[config.mk]
export PLATFORM = asap7
export DESIGN_NAME = serial_subtractor
export DESIGN_NICKNAME = d
export VERILOG_FILES = /design/src/rtl/serial_subtractor_pkg.sv /design/src/rtl/FullAdder.sv /design/src/rtl/serial_subtractor.sv
export SDC_FILE = /design/constraint.sdc
export NUM_CORES = 1
export LEC_CHECK = 0
export BUFFER_PORTS_ARGS = -buffer_cell BUFx2_ASAP7_75t_R
export CAP_MARGIN = 20
export CORE_UTILIZATION = 40
export CORNER = BC
export CTS_CLUSTER_DIAMETER = 40
export DETAILED_ROUTE_END_ITERATION = 8
export PLACE_DENSITY = 0.66
export SLEW_MARGIN = 20
export SYNTH_ARGS = -nofsm -noshare
export SYNTH_HDL_FRONTEND = slang
export SYNTH_SLANG_ARGS = --single-unit
[constraint.sdc]
# times in ps, capacitances in fF
create_clock -name i_Clk -period 160 [get_ports i_Clk]
set_input_delay 24 -clock i_Clk [delete_from_list [all_inputs] [get_ports i_Clk]]
set_output_delay 24 -clock i_Clk [all_outputs]
set_load 5 [all_outputs]
[src/rtl/serial_subtractor_pkg.sv]
// rtl/serial_subtractor_pkg.sv - shared state enumeration and default width for serial_subtractor
package serial_subtractor_pkg;

  localparam int DEFAULT_WIDTH = 4;

  typedef enum logic [1:0] {
    IDLE = 2'd0,
    RUN  = 2'd1,
    DONE = 2'd2
  } state_t;

endpackage

[src/rtl/FullAdder.sv]
// rtl/FullAdder.sv - one-bit full adder
module FullAdder (
  input  logic i_A,
  input  logic i_B,
  input  logic i_Cin,
  output logic o_Sum,
  output logic o_Cout
);

  assign o_Sum  = i_A ^ i_B ^ i_Cin;
  assign o_Cout = (i_A & i_B) | (i_Cin & (i_A ^ i_B));

endmodule

[src/rtl/serial_subtractor.sv]
// rtl/serial_subtractor.sv - bit-serial A-B (A + ~B + 1) with valid/ready handshakes
// Optional signed-overflow flag o_Ovf enabled by macro SERIAL_SUBTRACTOR_OVF_EN.
module serial_subtractor
  import serial_subtractor_pkg::*;
#(
  parameter int WIDTH = DEFAULT_WIDTH
) (
  input  logic             i_Clk,
  input  logic             i_Rst,
  input  logic             i_Valid,
  output logic             o_Ready,
  input  logic [WIDTH-1:0] i_A,
  input  logic [WIDTH-1:0] i_B,
  output logic             o_Valid,
  input  logic             i_Ready,
  output logic [WIDTH-1:0] o_Diff,
  output logic             o_Borrow
`ifdef SERIAL_SUBTRACTOR_OVF_EN
  ,
  output logic             o_Ovf
`endif
);

  localparam int CW = $clog2(WIDTH + 1);
  localparam logic [CW-1:0] LAST_BIT = CW'(WIDTH - 1);

  state_t           state;
  state_t           state_nxt;
  logic [WIDTH-1:0] a_sh;
  logic [WIDTH-1:0] b_sh;
  logic             carry;
  logic [CW-1:0]    cnt;
  logic             fa_sum;
  logic             fa_cout;

  FullAdder u_fa (
    .i_A    (a_sh[0]),
    .i_B    (b_sh[0]),
    .i_Cin  (carry),
    .o_Sum  (fa_sum),
    .o_Cout (fa_cout)
  );

  always_ff @(posedge i_Clk) begin
    if (i_Rst) begin
      state <= IDLE;
    end else begin
      state <= state_nxt;
    end
  end

  always_comb begin
    state_nxt = state;
    o_Ready   = 1'b0;
    o_Valid   = 1'b0;
    case (state)
      IDLE: begin
        o_Ready = 1'b1;
        if (i_Valid) state_nxt = RUN;
      end
      RUN: begin
        if (cnt == LAST_BIT) state_nxt = DONE;
      end
      DONE: begin
        o_Valid = 1'b1;
        if (i_Ready) state_nxt = IDLE;
      end
      default: state_nxt = IDLE;
    endcase
  end

  // Subtrahend is stored inverted and carry starts at 1, so the adder computes A + ~B + 1.
  always_ff @(posedge i_Clk) begin
    if (i_Rst) begin
      a_sh     <= '0;
      b_sh     <= '0;
      carry    <= 1'b0;
      cnt      <= '0;
      o_Diff   <= '0;
      o_Borrow <= 1'b0;
    end else begin
      case (state)
        IDLE: begin
          if (i_Valid) begin
            a_sh  <= i_A;
            b_sh  <= ~i_B;
            carry <= 1'b1;
            cnt   <= '0;
          end
        end
        RUN: begin
          a_sh   <= a_sh >> 1;
          b_sh   <= b_sh >> 1;
          carry  <= fa_cout;
          o_Diff <= {fa_sum, o_Diff[WIDTH-1:1]};
          cnt    <= cnt + CW'(1);
          if (cnt == LAST_BIT) o_Borrow <= ~fa_cout;
        end
        default: ;
      endcase
    end
  end

`ifdef SERIAL_SUBTRACTOR_OVF_EN
  // On the MSB step the carry register holds the carry into the MSB.
  always_ff @(posedge i_Clk) begin
    if (i_Rst) begin
      o_Ovf <= 1'b0;
    end else if (state == RUN && cnt == LAST_BIT) begin
      o_Ovf <= carry ^ fa_cout;
    end
  end
`endif

endmodule

==> results of run 1 <==
placed cells by master (no fill, tap or decap):
cell type  synthesis  layout
INVx1             10      10
OR3x1              3       3
NAND2x2            1       1
DFFHQNx1          19      18
AO221x1            2       2
FAx1               1       1
NOR2x1             5       5
BUFx3              1       5
AND4x1             1       1
BUFx2              1      22
DFFHQNx2           0       1
AO32x1             4       4
OAI22x1            1       1
AOI211x1           2       2
OA21x2             4       4
AOI221x1           2       2
AND3x1             1       1
OAI21x1            3       3
INVx5              1       1
AND2x4             2       2
AO21x1             2       2
AOI21x1            2       2
OA211x2            6       6
NAND2x1           12      12
AND2x2             5       5
BUFx6f             0       2
sequential cells by signal, summed over array words and instances, names as in the netlist:
signal	count
a_sh	4
b_sh	4
carry	1
cnt	3
o_Borrow	1
o_Diff	4
state	2
cell families after synthesis:
| group | after synthesis |
|---|---|
| AND/OR/NAND/NOR | 30 |
| AO/OA/AOI/OAI | 28 |
| flip-flops | 19 |
| adder cells (fa/ha/maj) | 1 |
| buffers and inverters | 14 |
path summary, 6_finish.rpt:
path,from,to,slack [ps],cells after the start
worst max register to register,state[1]$_SDFFE_PP0P_,a_sh[0]$_SDFFE_PP0P_,12,5
worst max-delay path,state[1]$_SDFFE_PP0P_,o_Valid,2,3
worst min register to register,o_Borrow$_SDFFE_PP0P_,o_Borrow$_SDFFE_PP0P_,42,1
worst min-delay path,i_Ready,state[1]$_SDFFE_PP0P_,5,3
Yosys cell counts:
master     n  area, µm²
DFFHQNx1  19       5.54
NAND2x1   12       1.05
INVx1     10      0.437
OA211x2    6      0.700
AND2x2     5      0.437
NOR2x1     5      0.437
AO32x1     4      0.467
OA21x2     4      0.408
OAI21x1    3      0.350
OR3x1      3      0.262
AND2x4     2      0.292
AO21x1     2      0.175
AO221x1    2      0.292
AOI211x1   2      0.350
AOI21x1    2      0.233
AOI221x1   2      0.408
AND3x1     1     0.0875
AND4x1     1      0.102
BUFx2      1     0.0729
BUFx3      1     0.0875
BUFx4f     1      0.117
FAx1       1      0.204
INVx5      1      0.102
NAND2x2    1      0.146
OAI22x1    1      0.146
tightest hold or removal path: stages:
cell and delay (ps):
BUFx2 10, OR3x1 12, AOI21x1 7
area by class of cell:
class | instances | area, µm²
clock buffers | 4 | 0.292
fillers | 175 | 14.2
inverters | 11 | 0.539
multi-input cells | 59 | 6.55
flip-flops and latches | 19 | 5.55
well taps | 40 | 1.17
repair buffers | 25 | 2.04
layer usage:
layer	GRT usage (%)	wire, µm
M2	10.6	86
M3	8.74	100
M4	2.33	20
M5	2.60	11
M6	0	0
M7	0	0
repair_timing:
action	4_1_cts	5_1_grt
endpoints found under the hold margin	0	0
cloned	0	0
setup endpoints to repair	2	2
setup buffers	1	2
resized for setup	2	0
power breakdown:
group,switching [µW],internal (µW),total (µW)
Sequential,9.78,195,205
Clock,55.5,33.5,89.0
Combinational,45.1,41.2,86.3
per-stage QoR:
| step | hold slack (ps) | cell area (µm²) | utilization, % | power (µW) |
|---|---|---|---|---|
| final | 5.24 | 16.1 | 53.2 | 380 |
| after global routing | 4.45 | 16.1 | 53.2 | 391 |
| after CTS | 5.34 | 16.0 | 52.6 | 383 |
| after detailed placement | 41.1 | 15.5 | 51.0 | 297 |
| after global placement | 40.5 | 15.5 | 51.0 | 296 |
| after floorplan | 30.0 | 12.9 | - | 277 |
==> impl_metrics.env, run 1 <==
export IMPL_grt_pass1_vias=879
export IMPL_max_slew_margin_pct=85.0
export IMPL_synthesis_nets=105
export IMPL_finalCriticalPeriod_ps=158
export IMPL_worstPathRequired_ps=136
export IMPL_min_path_type="input pin to register"
export IMPL_initial_core_util_pct=42.5
export IMPL_fin_ws_ps=2.07
export IMPL_syn_cell_area_um2=12.9
export IMPL_grt_use_total_pct=4.89
export IMPL_stdcell_count=158
export IMPL_hold_buffers=0
export IMPL_synth_fa_ha_area_share_pct=1.58
export IMPL_grt_pass1_wl_um=364
export IMPL_synthSimpleGateAreaFrac_pct=21.8
export IMPL_nNetsFinal=132
export IMPL_path_class="register to output pin"
export IMPL_numCtsBuffers=3
export IMPL_synth_compound_area_share_pct=27.3
export IMPL_hold_violations=0
export IMPL_cp_num_buf_inv=2
export IMPL_p_per_area_nw_per_um2=23600
export IMPL_crit_family="flip-flops"
export IMPL_dp_slack_ps=20.2
export IMPL_endpoint_kind="output pin"
export IMPL_clk_latency_ps=34
export IMPL_die_w_um=7.68
export IMPL_fp_coreArea_um2=30.3
export IMPL_diodes=0
export IMPL_crit_fanout=4
export IMPL_drt_wl_total_um=217
export IMPL_run_status="finished clean"
export IMPL_drc=0
export IMPL_areaGrowthSynthToFinish_pct=25.1
export IMPL_place_congestion=0.458
export IMPL_firstDrtPassIters=2
export IMPL_synthXorXnorAreaFrac_pct=0
export IMPL_yosysSeqAreaShare_pct=42.9
export IMPL_slew_viol_final=0
export IMPL_arrival_ps=134
export IMPL_crit_slowest_cell="DFFHQNx1"
export IMPL_max_vdd_ir_drop_mv=10.7
export IMPL_crit_path_start_kind="register"
export IMPL_dieArea_um2=59.0
export IMPL_io_buffers=18
export IMPL_final_antenna_net_count=0
export IMPL_synth_avg_cell_area_um2=0.140
export IMPL_p_leak_uw=0.00956
export IMPL_vias_per_cell=5.61
export IMPL_synth_cells=92
export IMPL_root_buffer="BUFx2"
export IMPL_worst_pin_slew_ps=48.0
export IMPL_synth_cell_types=25
export IMPL_layout_drive_gt1_share_pct=41.5
export IMPL_die_h_um=7.68
export IMPL_avgRoutedWirePerCell_um=1.37
export IMPL_max_clock_freq_ghz=6.33
export IMPL_maxCapViolations=0
export IMPL_numClockSinks=19
export IMPL_synth_seq_cells=19
export IMPL_period_share_pct=98.7
export IMPL_dp_cells=151
export IMPL_post_dp_hpwl_um=167
export IMPL_clock_path_buffers=2
export IMPL_finClkSkew_ps=2.97
export IMPL_setup_violations=0
export IMPL_vias=886
export IMPL_num_rows=20
export IMPL_slowest_delay_ps=46
export IMPL_yosys_warnings=1
export IMPL_clk_pin_slew_ps=24
export IMPL_grt_max_degree=14
export IMPL_rsz0062_at_grt="yes"
export IMPL_num_io_pins=19
export IMPL_globalRouteOverflowTotal=0
export IMPL_synth_comb_area_leader="compound AO/OA/AOI/OAI gates"
export IMPL_cts_tree="done"
export IMPL_h_tree_depth=1
export IMPL_tns_ps=0
export IMPL_crit_chain="INVx1 -> AND2x2 -> BUFx2"
export IMPL_drtIter0Drc=38
(Power assumes the default switching activity.)
==> inputs of run 2 (changes only) <==
--- a/config.mk
+++ b/config.mk
@@ -5,14 +5,17 @@
 export SDC_FILE = /design/constraint.sdc
 export NUM_CORES = 1
 export LEC_CHECK = 0
+export ABC_AREA = 1
 export BUFFER_PORTS_ARGS = -buffer_cell BUFx2_ASAP7_75t_R
 export CAP_MARGIN = 20
 export CORE_UTILIZATION = 40
 export CORNER = BC
 export CTS_CLUSTER_DIAMETER = 40
 export DETAILED_ROUTE_END_ITERATION = 8
-export PLACE_DENSITY = 0.66
+export PLACE_DENSITY = 0.65
 export SLEW_MARGIN = 20
 export SYNTH_ARGS = -nofsm -noshare
 export SYNTH_HDL_FRONTEND = slang
+export SYNTH_HIERARCHICAL = 1
+export SYNTH_MINIMUM_KEEP_SIZE = 0
 export SYNTH_SLANG_ARGS = --single-unit
==> run 2 against run 1 <==
Clock power grew 1%. Clock skew shrank 0.46 ps. Synthesized area grew 23%. Clock-buffer cell count is the same. Wire length grew 13%. Critical path depth grew 1. First-iteration DRC count shrank 7.9%. Register-to-register slack is essentially flat. Sequential power is essentially flat. Critical path type unchanged. Highest routed layer unchanged.
==> impl_metrics.env, run 2 <==
export IMPL_clock_path_buffers=2
export IMPL_mostFrequentLayoutCell="INVx1"
export IMPL_fp_coreArea_um2=36.9
export IMPL_sequentialPowerShare_pct=50.3
export IMPL_die_h_um=8.29
export IMPL_switching_power_uw=134
export IMPL_final_antenna_net_count=0
export IMPL_layout_drive_gt1_share_pct=30.4
export IMPL_cts_tree="done"
export IMPL_finalCriticalPeriod_ps=155
export IMPL_numCtsBuffers=3
export IMPL_p_per_area_nw_per_um2=21300
export IMPL_grt_pass1_wl_um=419
export IMPL_worstPathRequired_ps=136
export IMPL_ys_top_cells_by_count="21 x INVx1, 19 x DFFHQNx1, 18 x AOI21x1"
export IMPL_areaGrowthSynthToFinish_pct=21.5
export IMPL_m2Wirelength_um=98
export IMPL_initial_core_util_pct=42.9
export IMPL_synth_seq_cells=19
export IMPL_crit_fanout=9
export IMPL_nNetsFinal=162
export IMPL_max_clock_freq_ghz=6.46
export IMPL_ys_flop_type="DFFHQNx1"
export IMPL_p_leak_uw=0.0105
export IMPL_avgRoutedWirePerCell_um=1.28
export IMPL_grt_max_degree=20
export IMPL_vias_per_cell=5.12
export IMPL_fin_ws_ps=5.31
export IMPL_num_io_pins=19
export IMPL_drt_wl_total_um=245
export IMPL_run_status="finished clean"
export IMPL_internal_power_uw=275
export IMPL_firstDrtPassIters=2
export IMPL_max_vdd_ir_drop_mv=4.79
export IMPL_post_dp_hpwl_um=192
export IMPL_num_rows=22
export IMPL_synth_avg_cell_area_um2=0.132
export IMPL_synthesis_nets=133
export IMPL_synth_top_area_share_pct=35.0
export IMPL_drtIter0Drc=35
export IMPL_worst_pin_slew_ps=67.5
export IMPL_root_buffer="BUFx2"
export IMPL_num_fill_cells=192
export IMPL_synth_cell_types=21
export IMPL_yosysMostFrequentCell="INVx1"
export IMPL_synth_async_reset_ratio_pct=0
export IMPL_layout_common_cells="21 x INVx1, 20 x BUFx2, 19 x DFFHQNx1, 18 x AOI21x1, 12 x BUFx3"
export IMPL_path_class="register to output pin"
export IMPL_crit_path_start_kind="register"
export IMPL_synth_area_leaders="DFFHQNx1 35%, AOI21x1 13%, NAND2x1 6.1%, INVx1 5.8%, AO21x1 5.5%"
export IMPL_clk_latency_ps=34
export IMPL_place_congestion=0.459
export IMPL_vias=983
export IMPL_yosysTopAreaCell="DFFHQNx1"
export IMPL_grt_pass1_vias=1003
export IMPL_dp_slack_ps=10.5
export IMPL_reg_top3="a_sh: 4 flops, b_sh: 4 flops, o_Diff: 4 flops"
export IMPL_maxCapViolations=0
export IMPL_globalRouteOverflowTotal=0
export IMPL_maxUsedRoutingLayer="M5"
export IMPL_hold_buffers=0
export IMPL_drc=0
export IMPL_clkPwrFrac_pct=22.0
export IMPL_syn_cell_area_um2=15.8
export IMPL_hold_violations=0
export IMPL_synth_cells=120
export IMPL_min_path_type="input pin to register"
export IMPL_slew_viol_final=0
export IMPL_dieArea_um2=68.7
export IMPL_die_w_um=8.29
export IMPL_clk_pin_slew_ps=24
export IMPL_numClockSinks=19
export IMPL_wl_m4_um=11
export IMPL_power_share_switching_pct=32.7
export IMPL_final_util_pct=52.1
export IMPL_arrival_ps=131
export IMPL_finClkSkew_ps=2.51
export IMPL_m3WireLength_um=118
export IMPL_yosysSeqAreaShare_pct=35.0
export IMPL_setup_violations=0
export IMPL_period_share_pct=96.7
export IMPL_endpoint_kind="output pin"
export IMPL_combPwrFrac_pct=27.8
export IMPL_h_tree_depth=1
export IMPL_io_buffers=18
export IMPL_grt_use_total_pct=4.96
export IMPL_diodes=0
export IMPL_yosys_warnings=33
export IMPL_max_slew_margin_pct=78.9
## run 2: cell count changes after synthesis, moves of 3 or more
cell and change:
AND2x2 -4, AO21x1 +8, AO32x1 -4, AOI21x1 +16, INVx1 +11, NOR2x1 +4, NOR3x1 +5, OA211x2 -6
OA21x2 -3, OR3x1 -3
## run 2: routing by layer
| metal | up-vias | track usage, % |
|---|---|---|
| M1 | 430 | - |
| M2 | 507 | 9.89 |
| M3 | 28 | 9.65 |
| M4 | 18 | 2.07 |
| M5 | 0 | 2.81 |
| M6 | 0 | 0 |
| M7 | - | 0 |
## run 2: repair_timing
item                                    CTS  global route
setup buffers                             2             2
endpoints found under the setup margin    2             2
endpoints found under the hold margin     0             0
gates resized for setup                   3             2
## run 2: worst max-delay path, cell delays in order (launching register included)
cell	delay, ps
DFFHQNx1	43
BUFx6f	20
INVx11	8
NOR2x2	9
BUFx6f	15
## run 2: layout make-up
cell class	count	area (µm²)	area share (%)
repair buffers	31	2.65	13.8
well taps	44	1.28	6.68
multi-input cells	70	8.19	42.6
clock buffers	4	0.292	1.52
flip-flops and latches	19	5.54	28.8
inverters	24	1.25	6.53
## run 2: worst paths after layout
| path | start | end | slack [ps] | cells after the start |
|---|---|---|---|---|
| max | state[0]$_SDFFE_PP0P_ | o_Valid | 5 | 4 |
| min | i_A[3] | a_sh[3]$_SDFFE_PP0P_ | 3 | 3 |
| max reg2reg | state[0]$_SDFFE_PP0P_ | o_Diff[3]$_SDFFE_PP0P_ | 11 | 5 |
| min reg2reg | o_Diff[1]$_SDFFE_PP0P_ | o_Diff[0]$_SDFFE_PP0P_ | 39 | 1 |
## run 2: cell families (layout without fill, tap and decap cells)
logic type,Yosys count,after routing,synth area share [%]
DFF,19,19,35.0
adders and majority gates,1,1,1.29
and+or+nand+nor,32,32,23.3
buffers and inverters,31,59,13.5
AOI/OAI and AO/OA,37,37,26.8
## run 2: metrics by stage
stage          total power (µW)  cells  setup TNS, ps  cell area, µm²  hold WS (ps)
2_1_floorplan               308    120              0            15.8          28.8
3_3_place_gp                324    184              0            18.4          38.0
3_5_place_dp                325    184              0            18.4          38.5
4_1_cts                     413    190              0            19.0          2.41
5_1_grt                     424    192        -0.0188            19.2          1.56
6_report                    409    192              0            19.2          3.13
## run 2: power by group through the flow
stage / Clock (µW) / Combinational, µW / Sequential (µW)
2_1_floorplan: 0 / 97.7 / 210
3_3_place_gp: 0 / 112 / 213
3_5_place_dp: 0 / 112 / 213
4_1_cts: 92.8 / 115 / 206
5_1_grt: 98.1 / 119 / 207
6_report: 89.9 / 114 / 206
==> inputs of run 3 (changes only) <==
--- a/config.mk
+++ b/config.mk
@@ -8,6 +8,7 @@
 export ABC_AREA = 1
 export BUFFER_PORTS_ARGS = -buffer_cell BUFx2_ASAP7_75t_R
 export CAP_MARGIN = 20
+export CORE_ASPECT_RATIO = 0.9
 export CORE_UTILIZATION = 40
 export CORNER = BC
 export CTS_CLUSTER_DIAMETER = 40
==> run 3 against run 2 <==
Combinational power is essentially flat. Non-clock buffer count is 2 higher. Clock-buffer cell count unchanged. Die area about the same. Utilization down 0.10 points. Setup slack better by 0.22 ps. Clock skew up 0.20 ps. Largest power group unchanged. Largest cell class unchanged. Highest routed layer unchanged. Critical path type unchanged. Final area increased by 1.1%.
==> impl_metrics.env, run 3 (synthesis results as in run 2) <==
export IMPL_avgRoutedWirePerCell_um=1.29
export IMPL_root_buffer="BUFx2"
export IMPL_nNetsFinal=164
export IMPL_hold_buffers=0
export IMPL_max_vdd_ir_drop_mv=5.80
export IMPL_clk_pin_slew_ps=26
export IMPL_crit_family="buffers and inverters"
export IMPL_hold_violations=0
export IMPL_post_dp_hpwl_um=193
export IMPL_rsz0062_at_grt="no"
export IMPL_total_power_uw=447
export IMPL_vias=1002
export IMPL_run_status="finished clean"
export IMPL_fin_area_um2=19.4
export IMPL_wl_m4_um=19
export IMPL_setup_violations=0
export IMPL_path_class="register to output pin"
export IMPL_crit_slowest_cell="DFFHQNx1"
export IMPL_die_w_um=8.63
export IMPL_numClockSinks=19
export IMPL_num_rows=21
export IMPL_period_share_pct=96.5
export IMPL_max_clock_freq_ghz=6.47
export IMPL_grt_pass1_vias=1000
export IMPL_slew_viol_final=0
export IMPL_mostFrequentLayoutCell="INVx1"
export IMPL_grt_use_total_pct=4.83
export IMPL_clk_latency_ps=34
export IMPL_dieArea_um2=68.7
export IMPL_numCtsBuffers=3
export IMPL_min_path_type="input pin to register"
export IMPL_m2Wirelength_um=103
export IMPL_io_buffers=18
export IMPL_die_h_um=7.97
export IMPL_endpoint_kind="output pin"
export IMPL_grt_pass1_wl_um=416
export IMPL_initial_core_util_pct=42.3
export IMPL_areaGrowthSynthToFinish_pct=22.8
export IMPL_p_per_area_nw_per_um2=23000
export IMPL_firstDrtPassIters=2
export IMPL_maxCapViolations=0
export IMPL_worst_pin_slew_ps=68.4
export IMPL_fp_coreArea_um2=37.4
export IMPL_final_antenna_net_count=0
export IMPL_m3WireLength_um=111
export IMPL_max_slew_margin_pct=78.6
export IMPL_reg_top3="a_sh: 4 flops, b_sh: 4 flops, o_Diff: 4 flops"
export IMPL_layout_drive_gt1_share_pct=31.3
export IMPL_fin_ws_ps=5.53
export IMPL_cp_num_buf_inv=3
export IMPL_drt_wl_total_um=247
export IMPL_place_congestion=0.463
export IMPL_finClkSkew_ps=2.71
export IMPL_drtIter0Drc=14
export IMPL_p_leak_uw=0.0108
export IMPL_globalRouteOverflowTotal=0
export IMPL_finalCriticalPeriod_ps=154
export IMPL_num_io_pins=19
export IMPL_slowest_delay_ps=41
export IMPL_grt_max_degree=20
export IMPL_diodes=0
export IMPL_drc=0
export IMPL_crit_fanout=9
export IMPL_h_tree_depth=1
export IMPL_crit_path_start_kind="register"
export IMPL_final_util_pct=52.0
export IMPL_worstPathRequired_ps=136
export IMPL_dp_slack_ps=12.6
export IMPL_crit_chain="BUFx6f -> INVx11 -> NOR2x2 -> BUFx3"
export IMPL_tns_ps=0
export IMPL_clock_path_buffers=2
export IMPL_vias_per_cell=5.22
export IMPL_arrival_ps=130
export IMPL_postPlaceCellArea_um2=18.3
export IMPL_layout_common_cells="21 x INVx1, 20 x BUFx2, 19 x DFFHQNx1, 18 x AOI21x1, 14 x BUFx3"
export IMPL_cts_tree="done"
[run 3: repair_timing]
| item | 4_1_cts | 5_1_grt |
|---|---|---|
| pin swaps | 0 | 0 |
| endpoints found under the hold margin | 0 | 0 |
| resized for setup | 3 | 1 |
| setup buffers | 6 | 0 |
| setup endpoints to repair | 2 | 1 |
[run 3: per-layer routing]
layer | track usage, % | vias to the layer above | share of wire, %
M2 | 10.4 | 517 | 42
M5 | 1.46 | 0 | 4.5
M3 | 9.35 | 38 | 45
M1 | - | 434 | -
M6 | 0 | 0 | 0
M7 | 0 | - | 0
M4 | 2.35 | 13 | 7.7
[run 3: path summary, 6_finish.rpt]
| path | start | end | slack (ps) | cells past startpoint |
|---|---|---|---|---|
| worst max-delay path | state[0]$_SDFFE_PP0P_ | o_Valid | 6 | 4 |
| worst min-delay path | i_A[3] | a_sh[3]$_SDFFE_PP0P_ | 2 | 3 |
| worst max register to register | state[0]$_SDFFE_PP0P_ | o_Diff[2]$_SDFFE_PP0P_ | 10 | 5 |
| worst min register to register | o_Diff[2]$_SDFFE_PP0P_ | o_Diff[1]$_SDFFE_PP0P_ | 38 | 1 |
[run 3: report_power, final]
part / total, µW / leakage (µW) / internal [µW] / switching, µW
Sequential: 206 / 0.00308 / 195 / 11.0
Combinational: 114 / 0.00741 / 47.8 / 66.5
Clock: 127 / 0.000359 / 67.7 / 59.3
Total: 447 / 0.0108 / 310 / 137
[run 3: cell type report]
cell class	instances	area (µm²)
tap	42	1.22
clock buffer	4	0.452
inverter	24	1.25
multi-input combinational	70	8.19
fill	220	17.9
sequential	19	5.54
timing repair buffer	33	2.76
[run 3: per-stage QoR]
step | instances | hold WS [ps]
floorplan | 120 | 28.8
global placement | 182 | 37.8
detailed placement | 182 | 38.9
CTS | 192 | 1.58
global route | 192 | 0.717
finish | 192 | 2.42
[run 3: worst reg2reg max path, delay by kind of cell (launching register included)]
family / cells / stage delay (ps)
buf+inv: 3 / 62
flops: 1 / 42
simple gates: 1 / 29
compound gates: 1 / 10
